The PDK used here is IHP SG13G2 with a modified .lib file: the timing, capacitance and power values were changed, while the .lef, .gds and wire RC files are unchanged. All results below are for the modified .lib, and differ from what the original PDK gives.

[config.mk]
export PLATFORM = ihp-sg13g2
export DESIGN_NAME = note_detector
export DESIGN_NICKNAME = d
export VERILOG_FILES = /design/src/rtl/note_detector.sv
export SDC_FILE = /design/constraint.sdc
export NUM_CORES = 1
export LEC_CHECK = 0
export BUFFER_PORTS_ARGS = -buffer_cell sg13g2_buf_2
export CAP_MARGIN = 20
export CORE_ASPECT_RATIO = 0.8
export CORE_UTILIZATION = 65
export DETAILED_ROUTE_END_ITERATION = 12
export LIB_FILES = /design/modified/sg13g2_stdcell_typ_1p20V_25C.lib
export PLACE_DENSITY = 0.93
export SETUP_SLACK_MARGIN = 0.1
export SLEW_MARGIN = 25
export SYNTH_ARGS = -nofsm -noshare
export SYNTH_HDL_FRONTEND = slang
export SYNTH_SLANG_ARGS = --single-unit
export TNS_END_PERCENT = 10
[constraint.sdc]
create_clock -name clk -period 5.75 [get_ports clk]
set_input_delay 1.15 -clock clk [delete_from_list [all_inputs] [get_ports clk]]
set_output_delay 1.15 -clock clk [all_outputs]
set_load 0.05 [all_outputs]
[src/rtl/note_detector.sv]
// Tone-period note detector: measures rising-edge to rising-edge intervals of a
// square-wave input and classifies them into one of seven scale notes with debouncing.
module note_detector #(
    parameter int          CNT_W       = 20,
    parameter int unsigned TIMEOUT_CYC = 1000000,
    parameter int unsigned TOL_CYC     = 4000,
    parameter int unsigned STABLE_N    = 2,
    parameter int unsigned P_DO        = 382263,
    parameter int unsigned P_RE        = 340599,
    parameter int unsigned P_MI        = 303398,
    parameter int unsigned P_FA        = 286368,
    parameter int unsigned P_SOL       = 255102,
    parameter int unsigned P_LA        = 227272,
    parameter int unsigned P_SI        = 202511
) (
    input  logic             clk,
    input  logic             rst,
    input  logic             tone_in,
    output logic [2:0]       note_idx,
    output logic             note_valid,
    output logic             note_strobe,
    output logic [CNT_W-1:0] period,
    output logic             no_signal
);

    typedef enum logic {
        S_IDLE,
        S_MEASURE
    } state_t;

    localparam logic [2:0]       NOTE_NONE = 3'd7;
    localparam logic [2:0]       STABLE_V  = 3'(STABLE_N);
    localparam logic [CNT_W-1:0] TIMEOUT_V = CNT_W'(TIMEOUT_CYC);
    localparam logic [CNT_W-1:0] CNT_ONE   = CNT_W'(1);

    // Index 0 is do, index 6 is si.
    localparam logic [6:0][31:0] NOMINAL = {P_SI, P_LA, P_SOL, P_FA, P_MI, P_RE, P_DO};

    // Input conditioning
    logic sync1_reg;
    logic sync2_reg;
    logic prev_reg;
    logic tone_edge_reg;

    always_ff @(posedge clk) begin
        if (rst) begin
            sync1_reg     <= 1'b0;
            sync2_reg     <= 1'b0;
            prev_reg      <= 1'b0;
            tone_edge_reg <= 1'b0;
        end else begin
            sync1_reg     <= tone_in;
            sync2_reg     <= sync1_reg;
            prev_reg      <= sync2_reg;
            tone_edge_reg <= sync2_reg & ~prev_reg;
        end
    end

    // Measurement and decision state
    state_t           state_reg,  state_next;
    logic [CNT_W-1:0] cnt_reg,    cnt_next;
    logic [2:0]       cand_reg,   cand_next;
    logic [2:0]       match_reg,  match_next;
    logic [2:0]       note_reg,   note_next;
    logic             valid_reg,  valid_next;
    logic             strobe_reg, strobe_next;
    logic [CNT_W-1:0] period_reg, period_next;
    logic             nosig_reg,  nosig_next;

    // Per-note window match on the current count; windows are inclusive and
    // the lower bound clamps at zero so a small nominal cannot wrap.
    logic [6:0] class_hit;

    generate
        for (genvar gi = 0; gi < 7; gi++) begin : g_window
            localparam logic [CNT_W:0] WIN_LO = (NOMINAL[gi] > TOL_CYC) ?
                                                (CNT_W+1)'(NOMINAL[gi] - TOL_CYC) : '0;
            localparam logic [CNT_W:0] WIN_HI = (CNT_W+1)'(NOMINAL[gi] + TOL_CYC);
            assign class_hit[gi] = ({1'b0, cnt_reg} >= WIN_LO) &&
                                   ({1'b0, cnt_reg} <= WIN_HI);
        end
    endgenerate

    logic [2:0] class_idx;

    always_comb begin
        class_idx = NOTE_NONE;
        for (int k = 0; k < 7; k++) begin
            if (class_hit[k]) begin
                class_idx = 3'(k);
            end
        end
    end

    logic [2:0] cand_upd;
    logic [2:0] match_upd;

    always_comb begin
        state_next  = state_reg;
        cnt_next    = cnt_reg;
        cand_next   = cand_reg;
        match_next  = match_reg;
        note_next   = note_reg;
        valid_next  = valid_reg;
        strobe_next = 1'b0;
        period_next = period_reg;
        nosig_next  = nosig_reg;
        cand_upd    = cand_reg;
        match_upd   = match_reg;

        case (state_reg)
            S_IDLE: begin
                // First edge only opens a period; nothing to classify yet.
                if (tone_edge_reg) begin
                    cnt_next   = CNT_ONE;
                    state_next = S_MEASURE;
                end
            end

            S_MEASURE: begin
                if (tone_edge_reg) begin
                    period_next = cnt_reg;
                    cnt_next    = CNT_ONE;
                    nosig_next  = 1'b0;
                    if (class_idx == NOTE_NONE) begin
                        note_next  = NOTE_NONE;
                        valid_next = 1'b0;
                        cand_next  = NOTE_NONE;
                        match_next = 3'd0;
                    end else begin
                        if (class_idx == cand_reg) begin
                            cand_upd  = cand_reg;
                            match_upd = (match_reg >= STABLE_V) ? STABLE_V : match_reg + 3'd1;
                        end else begin
                            cand_upd  = class_idx;
                            match_upd = 3'd1;
                        end
                        cand_next  = cand_upd;
                        match_next = match_upd;
                        // Strobe only when the confirmed note actually changes.
                        if ((match_upd >= STABLE_V) &&
                            (!valid_reg || (note_reg != cand_upd))) begin
                            note_next   = cand_upd;
                            valid_next  = 1'b1;
                            strobe_next = 1'b1;
                        end
                    end
                end else if (cnt_reg == TIMEOUT_V) begin
                    nosig_next = 1'b1;
                    note_next  = NOTE_NONE;
                    valid_next = 1'b0;
                    cand_next  = NOTE_NONE;
                    match_next = 3'd0;
                    state_next = S_IDLE;
                end else begin
                    cnt_next = cnt_reg + CNT_ONE;
                end
            end

            default: begin
                state_next = S_IDLE;
            end
        endcase
    end

    always_ff @(posedge clk) begin
        if (rst) begin
            state_reg  <= S_IDLE;
            cnt_reg    <= '0;
            cand_reg   <= NOTE_NONE;
            match_reg  <= 3'd0;
            note_reg   <= NOTE_NONE;
            valid_reg  <= 1'b0;
            strobe_reg <= 1'b0;
            period_reg <= '0;
            nosig_reg  <= 1'b1;
        end else begin
            state_reg  <= state_next;
            cnt_reg    <= cnt_next;
            cand_reg   <= cand_next;
            match_reg  <= match_next;
            note_reg   <= note_next;
            valid_reg  <= valid_next;
            strobe_reg <= strobe_next;
            period_reg <= period_next;
            nosig_reg  <= nosig_next;
        end
    end

    assign note_idx    = note_reg;
    assign note_valid  = valid_reg;
    assign note_strobe = strobe_reg;
    assign period      = period_reg;
    assign no_signal   = nosig_reg;

endmodule

[ihp-sg13g2_excerpts/config.mk]
# Excerpt of ihp-sg13g2/config.mk
# The design's config.mk overrides what is set with ?=.
export DONT_USE_CELLS += \
sg13g2_lgcp_1 \
sg13g2_sighold \
sg13g2_slgcp_1 \
sg13g2_dfrbp_2
export CORE_MARGIN ?= 17.5
export PLACE_DENSITY ?= 0.65
export MIN_ROUTING_LAYER    ?= Metal2
export MAX_ROUTING_LAYER    ?= Metal5
[ihp-sg13g2_excerpts/tech.lef]
# Excerpt of ihp-sg13g2/lef/sg13g2_tech.lef
LAYER Metal1
  TYPE ROUTING ;
  DIRECTION HORIZONTAL ;
  PITCH 0.42 ;
  WIDTH 0.16 ;
END Metal1
LAYER Metal2
  TYPE ROUTING ;
  DIRECTION VERTICAL ;
  PITCH 0.48 ;
  WIDTH 0.20 ;
END Metal2
LAYER Metal3
  TYPE ROUTING ;
  DIRECTION HORIZONTAL ;
  PITCH 0.42 ;
  WIDTH 0.20 ;
END Metal3
LAYER Metal4
  TYPE ROUTING ;
  DIRECTION VERTICAL ;
  PITCH 0.48 ;
  WIDTH 0.20 ;
END Metal4
LAYER Metal5
  TYPE ROUTING ;
  DIRECTION HORIZONTAL ;
  PITCH 0.42 ;
  WIDTH 0.20 ;
END Metal5
# Excerpt of ihp-sg13g2/lef/sg13g2_stdcell.lef
SITE CoreSite
  CLASS CORE ;
  SIZE 0.48 BY 3.78 ;
END CoreSite
[ihp-sg13g2_excerpts/setRC.tcl]
# Excerpt of ihp-sg13g2/setRC.tcl
# kohm/um and pF/um, for estimates until the routed wires are extracted.
set_layer_rc -layer Metal2 -resistance 2.53519E-03 -capacitance 1.69121E-04
set_layer_rc -layer Metal3 -resistance 1.54329E-03 -capacitance 1.82832E-04
set_layer_rc -layer Metal4 -resistance 6.31424E-04 -capacitance 1.66454E-04
set_layer_rc -layer Metal5 -resistance 6.84051E-04 -capacitance 8.57431E-05
set_wire_rc -signal -resistance 2.07259E-03 -capacitance 1.73072E-04
set_wire_rc -clock -resistance 2.48603E-03 -capacitance 1.44812E-04
[ihp-sg13g2_excerpts/modified/cells.lib]
/* Modified .lib (not the original IHP SG13G2 values) */
/* Excerpt of the modified library that the flow read. Cells: for some kinds of gate, the type with
   the most total area after synthesis of the first run. It also covers part of the worst setup path
   after synthesis of the first run. Delay tables are given for some arcs of that path, cut to the
   rows and columns near its slews and loads. Where several tables fit an arc's edges, the slowest
   sets its delay; tables that set no delay on this path are left out. The other tables are samples,
   cut to their first index points. Other cells, attributes and tables are omitted. */
/* /design/modified/sg13g2_stdcell_typ_1p20V_25C.lib (modified) */
library (sg13g2_stdcell_typ_1p20V_25C) {
  delay_model : table_lookup;
  capacitive_load_unit (1,pf);
  leakage_power_unit : "1pW";
  time_unit : "1ns";
  voltage_unit : "1V";
  input_threshold_pct_fall : 50;
  input_threshold_pct_rise : 50;
  nom_voltage : 1.2;
  output_threshold_pct_fall : 50;
  output_threshold_pct_rise : 50;
  slew_lower_threshold_pct_fall : 20;
  slew_lower_threshold_pct_rise : 20;
  slew_upper_threshold_pct_fall : 80;
  slew_upper_threshold_pct_rise : 80;
  power_lut_template (POWER_7x7ds1) {
    variable_1 : input_transition_time;
    variable_2 : total_output_net_capacitance;
  }
  lu_table_template (TIMING_DELAY_7x7ds1) {
    variable_1 : input_net_transition;
    variable_2 : total_output_net_capacitance;
  }
  power_lut_template (passive_POWER_7x1ds1) {
    variable_1 : input_transition_time;
  }
  cell (sg13g2_a21oi_1) {
    area : 9.072;
    cell_leakage_power : 120.201;
    pin (Y) {
      direction : "output";
      function : "!((A1*A2)+B1)";
      max_capacitance : 0.3;
      internal_power () {
        related_pin : "B1";
        rise_power (POWER_7x7ds1) {
          index_1 ("0.0186, 0.0966, 0.174");
          index_2 ("0.001, 0.0234");
          values ( \
            "0.00209454, 0.00251245", \
            "0.00203902, 0.00228001", \
            "0.00218285, 0.00220851" \
          );
        }
      }
    }
    pin (A1) {
      direction : "input";
      capacitance : 0.00265225;
    }
    pin (A2) {
      direction : "input";
      capacitance : 0.00268355;
    }
    pin (B1) {
      direction : "input";
      capacitance : 0.0025329;
    }
  }
  cell (sg13g2_a221oi_1) {
    area : 14.5152;
    pin (Y) {
      direction : "output";
      function : "!((A1*A2)+(B1*B2)+C1)";
      max_capacitance : 0.3;
      timing () {
        related_pin : "B1";
        timing_sense : negative_unate;
        timing_type : combinational;
        when : "(A1 * !A2 * B2 * !C1)";
        cell_rise (TIMING_DELAY_7x7ds1) {
          index_1 ("0.0186, 0.0966");
          index_2 ("0.001, 0.0234");
          values ( \
            "0.154606, 0.479896", \
            "0.19781, 0.528039" \
          );
        }
      }
    }
    pin (A1) {
      direction : "input";
      capacitance : 0.00261056;
    }
    pin (A2) {
      direction : "input";
      capacitance : 0.00264217;
    }
    pin (B1) {
      direction : "input";
      capacitance : 0.00257359;
    }
    pin (B2) {
      direction : "input";
      capacitance : 0.00265812;
    }
    pin (C1) {
      direction : "input";
      capacitance : 0.00251319;
    }
  }
  cell (sg13g2_and2_1) {
    area : 9.072;
    cell_leakage_power : 151.371;
    pin (X) {
      direction : "output";
      function : "(A*B)";
      max_capacitance : 0.3;
      timing () {
        related_pin : "A";
        timing_sense : positive_unate;
        timing_type : combinational;
        cell_rise (TIMING_DELAY_7x7ds1) {
          index_1 ("0.0186, 0.0966");
          index_2 ("0.001, 0.0234");
          values ( \
            "0.0722643, 0.147239", \
            "0.107351, 0.183387" \
          );
        }
      }
    }
    pin (A) {
      direction : "input";
      capacitance : 0.00282224;
    }
    pin (B) {
      direction : "input";
      capacitance : 0.00281509;
    }
  }
  cell (sg13g2_buf_2) {
    area : 9.072;
    cell_leakage_power : 221.485;
    pin (X) {
      direction : "output";
      function : "A";
      max_capacitance : 0.6;
    }
    pin (A) {
      direction : "input";
      capacitance : 0.00214779;
    }
  }
  cell (sg13g2_buf_8) {
    area : 23.5872;
    pin (X) {
      direction : "output";
      function : "A";
      max_capacitance : 2.4;
      timing () {
        related_pin : "A";
        timing_sense : positive_unate;
        timing_type : combinational;
        cell_rise (TIMING_DELAY_7x7ds1) {
          index_1 ("0.0186, 0.0966");
          index_2 ("0.001, 0.1872");
          values ( \
            "0.084923, 0.195641", \
            "0.142391, 0.254896" \
          );
        }
      }
    }
    pin (A) {
      direction : "input";
      capacitance : 0.00702394;
    }
  }
  cell (sg13g2_dfrbpq_1) {
    area : 48.9888;
    cell_leakage_power : 352.256;
    pin (Q) {
      direction : "output";
      function : "IQ";
      max_capacitance : 0.3;
      timing () {
        related_pin : "CLK";
        timing_sense : non_unate;
        timing_type : rising_edge;
        cell_rise (TIMING_DELAY_7x7ds1) {
          index_1 ("0.0186, 0.0966, 0.174");
          index_2 ("0.001, 0.0234");
          values ( \
            "0.27042, 0.383292", \
            "0.335418, 0.449284", \
            "0.379825, 0.493482" \
          );
        }
      }
    }
    pin (CLK) {
      direction : "input";
      capacitance : 0.00290816;
      internal_power () {
        rise_power (passive_POWER_7x1ds1) {
          index_1 ("0.0186, 0.0966");
          values ( \
            "0.00817463, 0.00788877" \
          );
        }
      }
    }
    pin (D) {
      direction : "input";
      capacitance : 0.0014906;
    }
    pin (RESET_B) {
      direction : "input";
      capacitance : 0.00534099;
    }
    ff (IQ,IQN) {
      clear : "RESET_B'";
      clocked_on : "CLK";
      next_state : "D";
    }
  }
  cell (sg13g2_inv_1) {
    area : 5.4432;
    cell_leakage_power : 54.8128;
    pin (Y) {
      direction : "output";
      function : "!(A)";
      max_capacitance : 0.3;
      timing () {
        related_pin : "A";
        timing_sense : negative_unate;
        timing_type : combinational;
        cell_rise (TIMING_DELAY_7x7ds1) {
          index_1 ("0.0186, 0.0966, 0.174");
          index_2 ("0.001, 0.0234");
          values ( \
            "0.0252946, 0.104423", \
            "0.0489951, 0.156676", \
            "0.0608349, 0.198067" \
          );
        }
      }
    }
    pin (A) {
      direction : "input";
      capacitance : 0.00301082;
    }
  }
  cell (sg13g2_mux2_1) {
    area : 18.144;
    cell_leakage_power : 359.655;
    pin (X) {
      direction : "output";
      function : "(!S*A0)+(S*A1)";
      max_capacitance : 0.3;
      timing () {
        related_pin : "S";
        timing_sense : negative_unate;
        timing_type : combinational;
        when : "(A0 * !A1)";
        cell_fall (TIMING_DELAY_7x7ds1) {
          index_1 ("0.174, 0.3294");
          index_2 ("0.001, 0.0234, 0.039");
          values ( \
            "0.29763, 0.399096, 0.455149", \
            "0.344624, 0.446235, 0.502134" \
          );
        }
      }
    }
    pin (A0) {
      direction : "input";
      capacitance : 0.00300299;
    }
    pin (A1) {
      direction : "input";
      capacitance : 0.00311538;
    }
    pin (S) {
      direction : "input";
      capacitance : 0.00545433;
    }
  }
  cell (sg13g2_nand2_1) {
    area : 7.2576;
    cell_leakage_power : 64.184;
    pin (Y) {
      direction : "output";
      function : "!(A*B)";
      max_capacitance : 0.3;
      timing () {
        related_pin : "A";
        timing_sense : negative_unate;
        timing_type : combinational;
        cell_fall (TIMING_DELAY_7x7ds1) {
          index_1 ("0.0966, 0.174");
          index_2 ("0.001, 0.0234");
          values ( \
            "0.0635174, 0.198719", \
            "0.0789272, 0.241438" \
          );
        }
      }
      internal_power () {
        related_pin : "B";
        rise_power (POWER_7x7ds1) {
          index_1 ("0.0186, 0.0966");
          index_2 ("0.001, 0.0234");
          values ( \
            "0.0013427, 0.00144426", \
            "0.0012377, 0.00135056" \
          );
        }
      }
    }
    pin (A) {
      direction : "input";
      capacitance : 0.00225103;
    }
    pin (B) {
      direction : "input";
      capacitance : 0.00232293;
    }
  }
  cell (sg13g2_nor2_1) {
    area : 7.2576;
    cell_leakage_power : 73.8019;
    pin (Y) {
      direction : "output";
      function : "!(A+B)";
      max_capacitance : 0.3;
    }
    pin (A) {
      direction : "input";
      capacitance : 0.00343597;
    }
    pin (B) {
      direction : "input";
      capacitance : 0.00329854;
    }
  }
  cell (sg13g2_nor4_2) {
    area : 21.7728;
    pin (Y) {
      direction : "output";
      function : "!(A+B+C+D)";
      max_capacitance : 0.6;
      timing () {
        related_pin : "C";
        timing_sense : negative_unate;
        timing_type : combinational;
        cell_rise (TIMING_DELAY_7x7ds1) {
          index_1 ("0.0186, 0.0966");
          index_2 ("0.001, 0.0468");
          values ( \
            "0.138149, 0.553424", \
            "0.173899, 0.59287" \
          );
        }
      }
    }
    pin (A) {
      direction : "input";
      capacitance : 0.00650753;
    }
    pin (B) {
      direction : "input";
      capacitance : 0.00646039;
    }
    pin (C) {
      direction : "input";
      capacitance : 0.00640943;
    }
    pin (D) {
      direction : "input";
      capacitance : 0.00625339;
    }
  }
  cell (sg13g2_o21ai_1) {
    area : 9.072;
    cell_leakage_power : 191.226;
    pin (Y) {
      direction : "output";
      function : "!((A1+A2)*B1)";
      max_capacitance : 0.3;
      timing () {
        related_pin : "A1";
        timing_sense : negative_unate;
        timing_type : combinational;
        cell_rise (TIMING_DELAY_7x7ds1) {
          index_1 ("0.0186, 0.0966");
          index_2 ("0.001, 0.0234");
          values ( \
            "0.090236, 0.301896", \
            "0.12872, 0.345643" \
          );
        }
      }
    }
    pin (A1) {
      direction : "input";
      capacitance : 0.00293325;
    }
    pin (A2) {
      direction : "input";
      capacitance : 0.00290632;
    }
    pin (B1) {
      direction : "input";
      capacitance : 0.00279238;
    }
  }
  cell (sg13g2_or4_1) {
    area : 14.5152;
    cell_leakage_power : 142.725;
    pin (X) {
      direction : "output";
      function : "(A+B+C+D)";
      max_capacitance : 0.3;
      timing () {
        related_pin : "C";
        timing_sense : positive_unate;
        timing_type : combinational;
        cell_fall (TIMING_DELAY_7x7ds1) {
          index_1 ("0.0186, 0.0966");
          index_2 ("0.001, 0.0234");
          values ( \
            "0.254344, 0.386902", \
            "0.293553, 0.427089" \
          );
        }
      }
    }
    pin (A) {
      direction : "input";
      capacitance : 0.00297603;
    }
    pin (B) {
      direction : "input";
      capacitance : 0.00287172;
    }
    pin (C) {
      direction : "input";
      capacitance : 0.00283405;
    }
    pin (D) {
      direction : "input";
      capacitance : 0.00273963;
    }
  }
  cell (sg13g2_tiehi) {
    area : 7.2576;
    cell_leakage_power : 73.1633;
    pin (L_HI) {
      direction : "output";
      function : "1";
    }
  }
  cell (sg13g2_xnor2_1) {
    area : 14.5152;
    cell_leakage_power : 138.285;
    pin (Y) {
      direction : "output";
      function : "!(A^B)";
      max_capacitance : 0.3;
      timing () {
        related_pin : "A";
        timing_sense : non_unate;
        timing_type : combinational;
        cell_rise (TIMING_DELAY_7x7ds1) {
          index_1 ("0.0186, 0.0966, 0.174");
          index_2 ("0.001, 0.0234");
          values ( \
            "0.0500444, 0.171502", \
            "0.0753828, 0.201096", \
            "0.0911234, 0.226658" \
          );
        }
      }
    }
    pin (A) {
      direction : "input";
      capacitance : 0.0053407;
    }
    pin (B) {
      direction : "input";
      capacitance : 0.00483389;
    }
  }
}
# results with the modified .lib
* Cells and area after synthesis of the first run, for the excerpt's cell types
** Instances and area
- dfrbpq_1 :: count 56, area 2743.4 um^2
- nand2_1 :: count 74, area 537.1 um^2
- a21oi_1 :: count 40, area 362.9 um^2
- nor2_1 :: count 43, area 312.1 um^2
- a221oi_1 :: count 11, area 159.7 um^2
- buf_2 :: count 15, area 136.1 um^2
- nor4_2 :: count 6, area 130.6 um^2
- xnor2_1 :: count 9, area 130.6 um^2
- o21ai_1 :: count 14, area 127.0 um^2
- buf_8 :: count 5, area 117.9 um^2
- inv_1 :: count 14, area 76.2 um^2
- and2_1 :: count 7, area 63.5 um^2
- or4_1 :: count 4, area 58.1 um^2
- mux2_1 :: count 1, area 18.1 um^2
- tiehi :: count 1, area 7.3 um^2
- types not in the excerpt (21) :: count 148, area 1558.3 um^2
- total :: count 448, area 6538.9 um^2

* Slew, load and delay along the worst setup path after synthesis of the first run
OpenSTA, ideal clock, no wires.
** Launch
- Path kind :: register to register
- Clock arrival at the launching flip-flop :: 0.0000 ns
** Arcs
- dfrbpq_1 :: timing arc CLK -> Q, edges rise -> rise, input transition 0.0000 ns, fanout 1, load capacitance 0.0071 pF, arc delay 0.2858 ns, arrival at the output 0.2858 ns
- buf_8 :: timing arc A -> X, edges rise -> rise, input transition 0.0705 ns, fanout 6, load capacitance 0.0208 pF, arc delay 0.1350 ns, arrival at the output 0.4208 ns
- buf_2 :: timing arc A -> X, edges rise -> rise, input transition 0.0399 ns, fanout 10, load capacitance 0.0318 pF, arc delay 0.1728 ns, arrival at the output 0.5936 ns
- nand2_1 :: timing arc A -> Y, edges rise -> fall, input transition 0.1145 ns, fanout 2, load capacitance 0.0050 pF, arc delay 0.0924 ns, arrival at the output 0.6860 ns
- or4_1 :: timing arc C -> X, edges fall -> fall, input transition 0.0690 ns, fanout 1, load capacitance 0.0026 pF, arc delay 0.2890 ns, arrival at the output 0.9751 ns
- a221oi_1 :: timing arc B1 -> Y, edges fall -> rise, input transition 0.0625 ns, fanout 1, load capacitance 0.0034 pF, arc delay 0.2138 ns, arrival at the output 1.1889 ns
- nor2_1 :: timing arc B -> Y, edges rise -> fall, input transition 0.1817 ns, fanout 1, load capacitance 0.0064 pF, arc delay 0.1202 ns, arrival at the output 1.3091 ns
- nor4_2 :: timing arc C -> Y, edges fall -> rise, input transition 0.0852 ns, fanout 4, load capacitance 0.0155 pF, arc delay 0.3011 ns, arrival at the output 1.6102 ns
- mux2_1 :: timing arc S -> X, edges rise -> fall, input transition 0.3086 ns, fanout 1, load capacitance 0.0024 pF, arc delay 0.3449 ns, arrival at the output 1.9551 ns
- a221oi_1 :: timing arc C1 -> Y, edges fall -> rise, input transition 0.0550 ns, fanout 2, load capacitance 0.0098 pF, arc delay 0.2280 ns, arrival at the output 2.1832 ns
- nor4_2 :: timing arc D -> Y, edges rise -> fall, input transition 0.3166 ns, fanout 5, load capacitance 0.0126 pF, arc delay 0.1614 ns, arrival at the output 2.3445 ns
- nand2b_1 :: timing arc A_N -> Y, edges fall -> fall, input transition 0.1221 ns, fanout 3, load capacitance 0.0078 pF, arc delay 0.1570 ns, arrival at the output 2.5014 ns
- a221oi_1 :: timing arc B2 -> Y, edges fall -> rise, input transition 0.0823 ns, fanout 1, load capacitance 0.0015 pF, arc delay 0.2191 ns, arrival at the output 2.7206 ns
** At the end point
- Arrival time :: 2.7206 ns
- Data required time :: 5.4751 ns
- Slack :: 2.7545 ns

# results with the modified .lib
==> results.tsv, run 1 <==
metric	value	unit
sw frac	0.179	
initial core utilization	0.673	
Post-synth top flop	dfrbpq_1	
Tot GR Track Use	0.0907	
row cnt	23	
DP HPWL	9460	um
top-count cell post-synth	nand2_1	
Yosys top cell area share	0.420	
Setup Fix Bufs, Post-CTS	0	
routed vias	3347	
H-tree depth	3	
initial DRC count	408	
Max Slew Vio Count	0	
Taps Inserted	0	
io pins	29	
Mean Syn Cell Area	14.6	um2
Internal	0.423	mW
worst slew pin tran	0.517	ns
CTS tree	built	
final clock skew	0.00988	ns
final wirelength	11800	um
CP Class	flip-flop to flip-flop	
PD cells	73.0	nW/um2
VDD IR max	2290	uV
TritonRoute pass-1 iters	5	
DRT Metal2 WL	5850	um
Crit-path slowest cell	nor4_2	
die width	147	um
Area growth, synth to finish	7.96	%
share of layout cells above drive strength 1	0.0906	
top post-synthesis cells by count	nand2_1, dfrbpq_1, nor2_1, a21oi_1, nor3_1	
Setup TNS	0	ns
final cell count without fillers	530	
DRC	0	
hold_sp	prev_reg	
TritonCTS buffer count	9	
post-route cell area	7060	um2
Max-slew headroom	0.794	
CP top delay family	simple AND/OR/NAND/NOR gates	
first-pass GRT wire length	19600	um
Clock Latency Late Sink	0.37	ns
Final setup viols	0	
CTS Root Cell	buf_4	
clock share of power	0.230	
crit path DAT	3.95	ns
vias in the first global route	3244	
Synth Warn #	1	
total of max-cap violations	0	
Critical Path Source Type	flip-flop	
flops & latches, synth	56	
antenna violations before repair	0	
Cells after DPL	521	
maximum clock rate	259	MHz
Synth area leaders	dfrbpq_1, nand2_1, a21oi_1	
post-synthesis cell type with the largest combined area	dfrbpq_1	
Reg-to-Reg Start	cnt_reg[9]	
register area share after synthesis	0.420	
Cell Area, Synth	6540	um2
Worst Path Max Fanout	7	
CTS clock-pin slew for the worst setup and hold paths	0.08	ns
total core area	9720	um2
Final Util	0.726	
Clock Tree Buf Depth	2	
Resized Gates After CTS	0	
Pleak	221	nW
max incr delay on CP	0.40	ns
final hold slack	0.437	ns
pin count of the biggest net entering global routing	9	
layout net count	535	
max-fanout violation count	0	
final RePlAce weighted congestion	0.521	
CP endpoint kind	flip-flop	
CTS Sinks	56	
Final Hold Viols	0	
Synth Instances	448	
DR WL Metal3	5050	um
RSZ-0062 raised after global routing	false	
drt via density	6.32	
Cell Area, Placed	6930	um2
Logic pwr share	0.028	
minimum clock period	3.86	ns
Flop pwr share	0.742	
Net Switching	0.0922	mW
Routed Antenna Nets	0	
WP buf/inv	2	
Die ar.	18300	um2
Die Ht	125	um
worst min path class	flip-flop to flip-flop	
run status	completed	
Distinct cells, synth	36	
wire per inst	22.2	um
Worst EP required	5.84	ns
Post-CTS Hold Buffers	0	
Overflow after GRT	0	
Critical Path Start	cnt_reg[9]	
Port Buffers	28	
DR WL Metal4	828	um
period utilization	0.672	
antenna cells	0	
crit-path cells	buf_1 -> buf_1 -> or3_1 -> nor4_2 -> a221oi_1 -> nor2b_2 -> nor4_2 -> mux2_1 -> a221oi_1 -> nor4_2 -> nand2b_1 -> a221oi_1	
## power by group through the flow
| stage | registers, mW | logic [mW] | clock network [mW] |
|---|---|---|---|
| after floorplan | 0.391 | 0.0121 | 0 |
| after global placement | 0.391 | 0.0136 | 0 |
| after detailed placement | 0.391 | 0.0139 | 0 |
| after CTS | 0.382 | 0.0139 | 0.124 |
| after global routing | 0.381 | 0.0170 | 0.138 |
| final | 0.382 | 0.0146 | 0.118 |
## stage by stage
stage	power (mW)	setup slack [ns]
final	0.515	1.89
after global routing	0.536	1.62
after CTS	0.520	1.95
after detailed placement	0.405	2.02
after global placement	0.404	2.23
after floorplan	0.403	2.75
## routing by layer
| layer | GRT usage | part of all wire | up-vias |
|---|---|---|---|
| Metal1 | - | - | 1677 |
| Metal2 | 0.238 | 0.50 | 1473 |
| Metal3 | 0.134 | 0.43 | 188 |
| Metal4 | 0.00376 | 0.070 | 9 |
| Metal5 | 0 | 0.0053 | - |
## logic make-up after synthesis
| kind of cell | synth area share |
|---|---|
| flip-flops | 0.420 |
| buffers and inverters | 0.0907 |
| AND/OR/NAND/NOR | 0.320 |
| AO/OA/AOI/OAI | 0.135 |
| other | 0.00111 |
| XOR/XNOR | 0.0311 |
| multiplexers | 0.00277 |
## cells in the final DEF (no fill, tap or decap), drive strengths merged, types with 11 or more instances in the layout
cell and n:
a21o 12, a21oi 41, a221oi 11, buf 72, dfrbpq 56, inv 14
nand2 75, nand3 19, nor2 43, nor2b 13, nor3 22, nor4 13
o21ai 14, tiehi 56
## area by class of cell
class,instances,area [um2]
tie,56,406
sequential,56,2740
multi-input combinational,332,3200
timing repair buffer,63,508
fill,452,2660
clock buffer,9,131
inverter,14,76.2
## final timing paths
kind	slack, ns	end	cells after the start
worst max register to register	1.89	note_idx[0]	12
worst min-delay path	0.44	tone_edge_reg	1
worst min register to register	0.44	tone_edge_reg	1
worst max-delay path	1.89	note_idx[0]	12
Power figures use the tool's default switching activity.
==> run 2: changes to the inputs <==
CORE_UTILIZATION = 61   (was 65)
PLACE_DENSITY = 0.89   (was 0.93)
clock period = 3.6 ns   (was 5.75 ns; I/O delays follow)
# results with the modified .lib
==> run 2 against run 1 <==
Total power is 61% higher. Via count is 4.6% higher. Non-clock buffer count is 31 higher. Critical path type unchanged. Highest routed layer unchanged.
==> results.tsv, run 2 (synthesis results as in run 1) <==
metric	value	unit
Overflow after GRT	0	
TritonRoute pass-1 iters	4	
Logic pwr share	0.030	
RSZ-0062 raised after global routing	true	
row cnt	24	
CTS Sinks	56	
Final setup viols	0	
maximum clock rate	291	MHz
cell seen most often among critical-path stages	a221oi_1	
first-pass GRT wire length	20100	um
Internal	0.676	mW
area of the multi-input gates	3260	um2
final wirelength	12900	um
R2R depth	11	
Worst EP required	3.72	ns
worst slew pin tran	0.398	ns
most frequent cells in the layout	nand2_1, tiehi, buf_1	
commonest non-fill, non-tap cell in the layout	nand2_1	
Critical Path Source Type	flip-flop	
Net Switching	0.153	mW
hold_sp	prev_reg	
Crit-path slowest cell	dfrbpq_2	
Port Buffers	28	
TritonCTS buffer count	9	
Area growth, synth to finish	13.5	%
Die Ht	128	um
run status	completed	
post-route cell area	7420	um2
CTS clock-pin slew for the worst setup and hold paths	0.09	ns
max incr delay on CP	0.42	ns
reg2reg end	note_idx[0]	
Reg-to-Reg Start	cnt_reg[4]	
antenna cells	0	
vias in the first global route	3293	
Taps Inserted	0	
initial core utilization	0.626	
Hold Path End	tone_edge_reg	
share of layout cells above drive strength 1	0.148	
minimum clock period	3.44	ns
CTS tree	built	
GRT Metal3 Usage	0.142	
GR Layer Usage Metal4	0.00650	
Worst Path Max Fanout	5	
Cell Area, Placed	6980	um2
Flop pwr share	0.737	
H-tree depth	3	
Pleak	247	nW
GRT Max-Usage Layer	Metal2	
drt via density	6.24	
die width	151	um
clock share of power	0.233	
CP top delay family	simple AND/OR/NAND/NOR gates	
final clock skew	0.0167	ns
DP HPWL	9810	um
storage element area	2770	um2
hold path cells	1	
crit-path cells	buf_8 -> a21oi_1 -> or4_1 -> a221oi_1 -> nor2_1 -> nor4_2 -> mux2_1 -> a221oi_1 -> nor4_2 -> nand2b_2 -> a221oi_1	
Clock Tree Buf Depth	2	
Setup TNS	0	ns
max-fanout violation count	0	
routed vias	3500	
crit path DAT	3.56	ns
Max Slew Vio Count	0	
initial DRC count	224	
worst min path class	flip-flop to flip-flop	
DRC	0	
period utilization	0.955	
Final Hold Viols	0	
layout net count	566	
io pins	29	
total core area	10500	um2
Post-CTS Hold Buffers	0	
final RePlAce weighted congestion	0.573	
antenna violations before repair	0	
pin count of the biggest net entering global routing	9	
r2r setup slk	0.16	ns
sw frac	0.184	
Clock Latency Late Sink	0.38	ns
Tot GR Track Use	0.0904	
Max-slew headroom	0.841	
CTS Root Cell	buf_4	
Die ar.	19200	um2
CP Class	flip-flop to flip-flop	
CP endpoint kind	flip-flop	
wire per inst	23.0	um
total of max-cap violations	0	
fill cell count	521	
PD cells	112	nW/um2
Routed Antenna Nets	0	
VDD IR max	3170	uV
Metal2 Usage GRT	0.223	
WP buf/inv	1	
## run 2: cell count changes in the layout (fill, tap and decap cells not counted), moves of 3 or more
cell and change:
nor4_1 -3, dfrbpq_2 +14, dfrbpq_1 -14, nor4_2 +3
buf_1 +20, buf_2 +8
## run 2: worst max path at each step
stage,endpoint,cells after the start,start
detailed placement,note_idx[0],11,cnt_reg[9]
CTS,note_idx[0],12,cnt_reg[4]
global placement,note_idx[0],11,cnt_reg[9]
floorplan,note_idx[0],12,cnt_reg[9]
finish,note_idx[0],11,cnt_reg[4]
global route,note_idx[0],11,cnt_reg[5]
## run 2: power by group through the flow
stage	registers [mW]	clock network [mW]	logic, mW
floorplan	0.624	0	0.0193
CTS	0.610	0.201	0.0224
global placement	0.625	0	0.0218
global route	0.610	0.222	0.0275
detailed placement	0.625	0	0.0223
finish	0.611	0.193	0.0245
## run 2: repair_timing
item,in CTS,in global routing
resized for setup,0,33
setup buffers,1,24
pin swaps,1,18
setup endpoints to repair,1,10
## run 2: layout make-up
cell class	instances	area share
timing repair buffer	94	0.105
inverter	14	0.0103
clock buffer	9	0.0176
multi-input combinational	332	0.440
tie	56	0.0547
sequential	56	0.373
## run 2: through the flow
step,setup slack (ns),hold slack [ns],instances,power [mW],util
floorplan,0.605,0.384,503,0.643,-
global placement,0.266,0.395,527,0.646,0.668
detailed placement,0.0921,0.404,527,0.647,0.668
CTS,0.135,0.457,537,0.834,0.681
global route,-0.0572,0.476,561,0.859,0.710
finish,0.162,0.446,561,0.829,0.710
## run 2: layer usage
metal,up-vias,routed length [um],share of wire
Metal1,1739,-,-
Metal2,1583,6350,0.49
Metal3,174,5530,0.43
Metal4,4,999,0.077
Metal5,-,48,0.0037
==> run 3: changes to the inputs <==
CELL_PAD_IN_SITES_DETAIL_PLACEMENT = 0   (was default)
CELL_PAD_IN_SITES_GLOBAL_PLACEMENT = 1   (was default)
CORE_UTILIZATION = 25   (was 61)
PLACE_DENSITY = 0.54   (was 0.89)
# results with the modified .lib
==> run 3 against run 2 <==
Core utilization fell by 40 points. Sequential share of layout area fell by 1.4 points. Sequential cell count stayed put.
==> results.tsv, run 3 (synthesis results as in run 1) <==
metric	value	unit
routed vias	3358	
final RePlAce weighted congestion	0.492	
max-fanout violation count	0	
Final setup viols	0	
wire per inst	24.9	um
share of layout cells above drive strength 1	0.167	
R2R depth	14	
initial DRC count	141	
Port Buffers	28	
CTS Root Cell	buf_8	
DRC	0	
Worst Path Max Fanout	7	
total of max-cap violations	0	
commonest non-fill, non-tap cell in the layout	nand2_1	
Overflow after GRT	0	
worst slew pin tran	0.491	ns
worst min path class	flip-flop to flip-flop	
Die Ht	180	um
DP HPWL	11100	um
TritonCTS buffer count	9	
Logic pwr share	0.026	
Net Switching	0.171	mW
CP endpoint kind	flip-flop	
Die ar.	38800	um2
CTS clock-pin slew for the worst setup and hold paths	0.05	ns
TritonRoute pass-1 iters	4	
Tot GR Track Use	0.0486	
Internal	0.743	mW
most frequent cells in the layout	nand2_1, buf_1, tiehi	
Max Slew Vio Count	0	
final clock skew	0.00443	ns
drt via density	5.84	
layout net count	580	
CP Class	flip-flop to flip-flop	
initial core utilization	0.259	
PD cells	119	nW/um2
clock share of power	0.301	
crit path DAT	3.45	ns
H-tree depth	3	
Worst EP required	3.67	ns
VDD IR max	1860	uV
Routed Antenna Nets	0	
period utilization	0.938	
Area growth, synth to finish	18.1	%
io pins	29	
die width	216	um
antenna cells	0	
vias in the first global route	3476	
Flop pwr share	0.673	
row cnt	37	
hold path cells	1	
total core area	25200	um2
Taps Inserted	0	
minimum clock period	3.38	ns
Clock Latency Late Sink	0.28	ns
CTS tree	built	
Pleak	1370	nW
Max-slew headroom	0.804	
final wirelength	14300	um
final hold slack	0.411	ns
CTS Sinks	56	
Tot Pwr	0.916	mW
sw frac	0.187	
first-pass GRT wire length	21400	um
run status	completed	
Critical Path Source Type	flip-flop	
maximum clock rate	296	MHz
pin count of the biggest net entering global routing	9	
fill cell count	1751	
Clock Tree Buf Depth	2	
Final Hold Viols	0	
antenna violations before repair	0	
## run 3: final timing paths
kind	slack [ns]	end	from
worst max-delay path	0.22	note_valid	cnt_reg[6]
worst min-delay path	0.41	tone_edge_reg	prev_reg
worst max register to register	0.22	note_valid	cnt_reg[6]
worst min register to register	0.41	tone_edge_reg	prev_reg
## run 3: metal layers
metal   up-vias  track usage  wire (um)
Metal5        -            0          0
Metal4        0            0        280
Metal3       60       0.0928       7290
Metal2     1533        0.102       6750
Metal1     1765            -          -
## run 3: final cells by class
| cell class | instances | area, um2 | share of cell area |
|---|---|---|---|
| inverters | 14 | 78.0 | 0.0101 |
| clock buffers | 9 | 212 | 0.0275 |
| flip-flops and latches | 56 | 2770 | 0.358 |
| tie cells | 56 | 406 | 0.0526 |
| repair buffers | 108 | 996 | 0.129 |
| multi-input cells | 332 | 3260 | 0.422 |
## run 3: worst max-delay path, cell delays in order, from the launching register on
cell and delay (ns):
dfrbpq_2 0.41, buf_1 0.16, nand3_1 0.17, a21oi_1 0.29, a221oi_1 0.21, nor2b_2 0.22, buf_1 0.14, nor4_2 0.26
buf_2 0.25, xnor2_1 0.10, o21ai_1 0.15, nor4_2 0.40, buf_1 0.22, nand3b_1 0.10, nand3b_1 0.10
## run 3: power groups by stage
stage	Clock [mW]	Sequential, mW	Combinational [mW]
after floorplan	0	0.624	0.0193
after global placement	0	0.625	0.0234
after detailed placement	0	0.625	0.0232
after CTS	0.293	0.615	0.0233
after global routing	0.315	0.615	0.0278
final	0.276	0.616	0.0239
## run 3: timing repair
item / 4_1_cts / 5_1_grt
hold buffers: 0 / 0
setup endpoints to repair: 4 / 8
setup buffers: 3 / 32
pin swaps: 3 / 18
gates resized for setup: 4 / 50
gates cloned: 0 / 0
## run 3: metrics by stage
stage                TNS, ns  setup WS (ns)   util  area, um2  std cells
floorplan                  0          0.605      -       6940        503
global placement           0         0.0162  0.278       7010        531
detailed placement  -0.00385       -0.00385  0.278       7010        531
CTS                        0          0.106  0.288       7260        543
global route        -0.00240       -0.00240  0.306       7720        575
finish                     0          0.223  0.306       7720        575
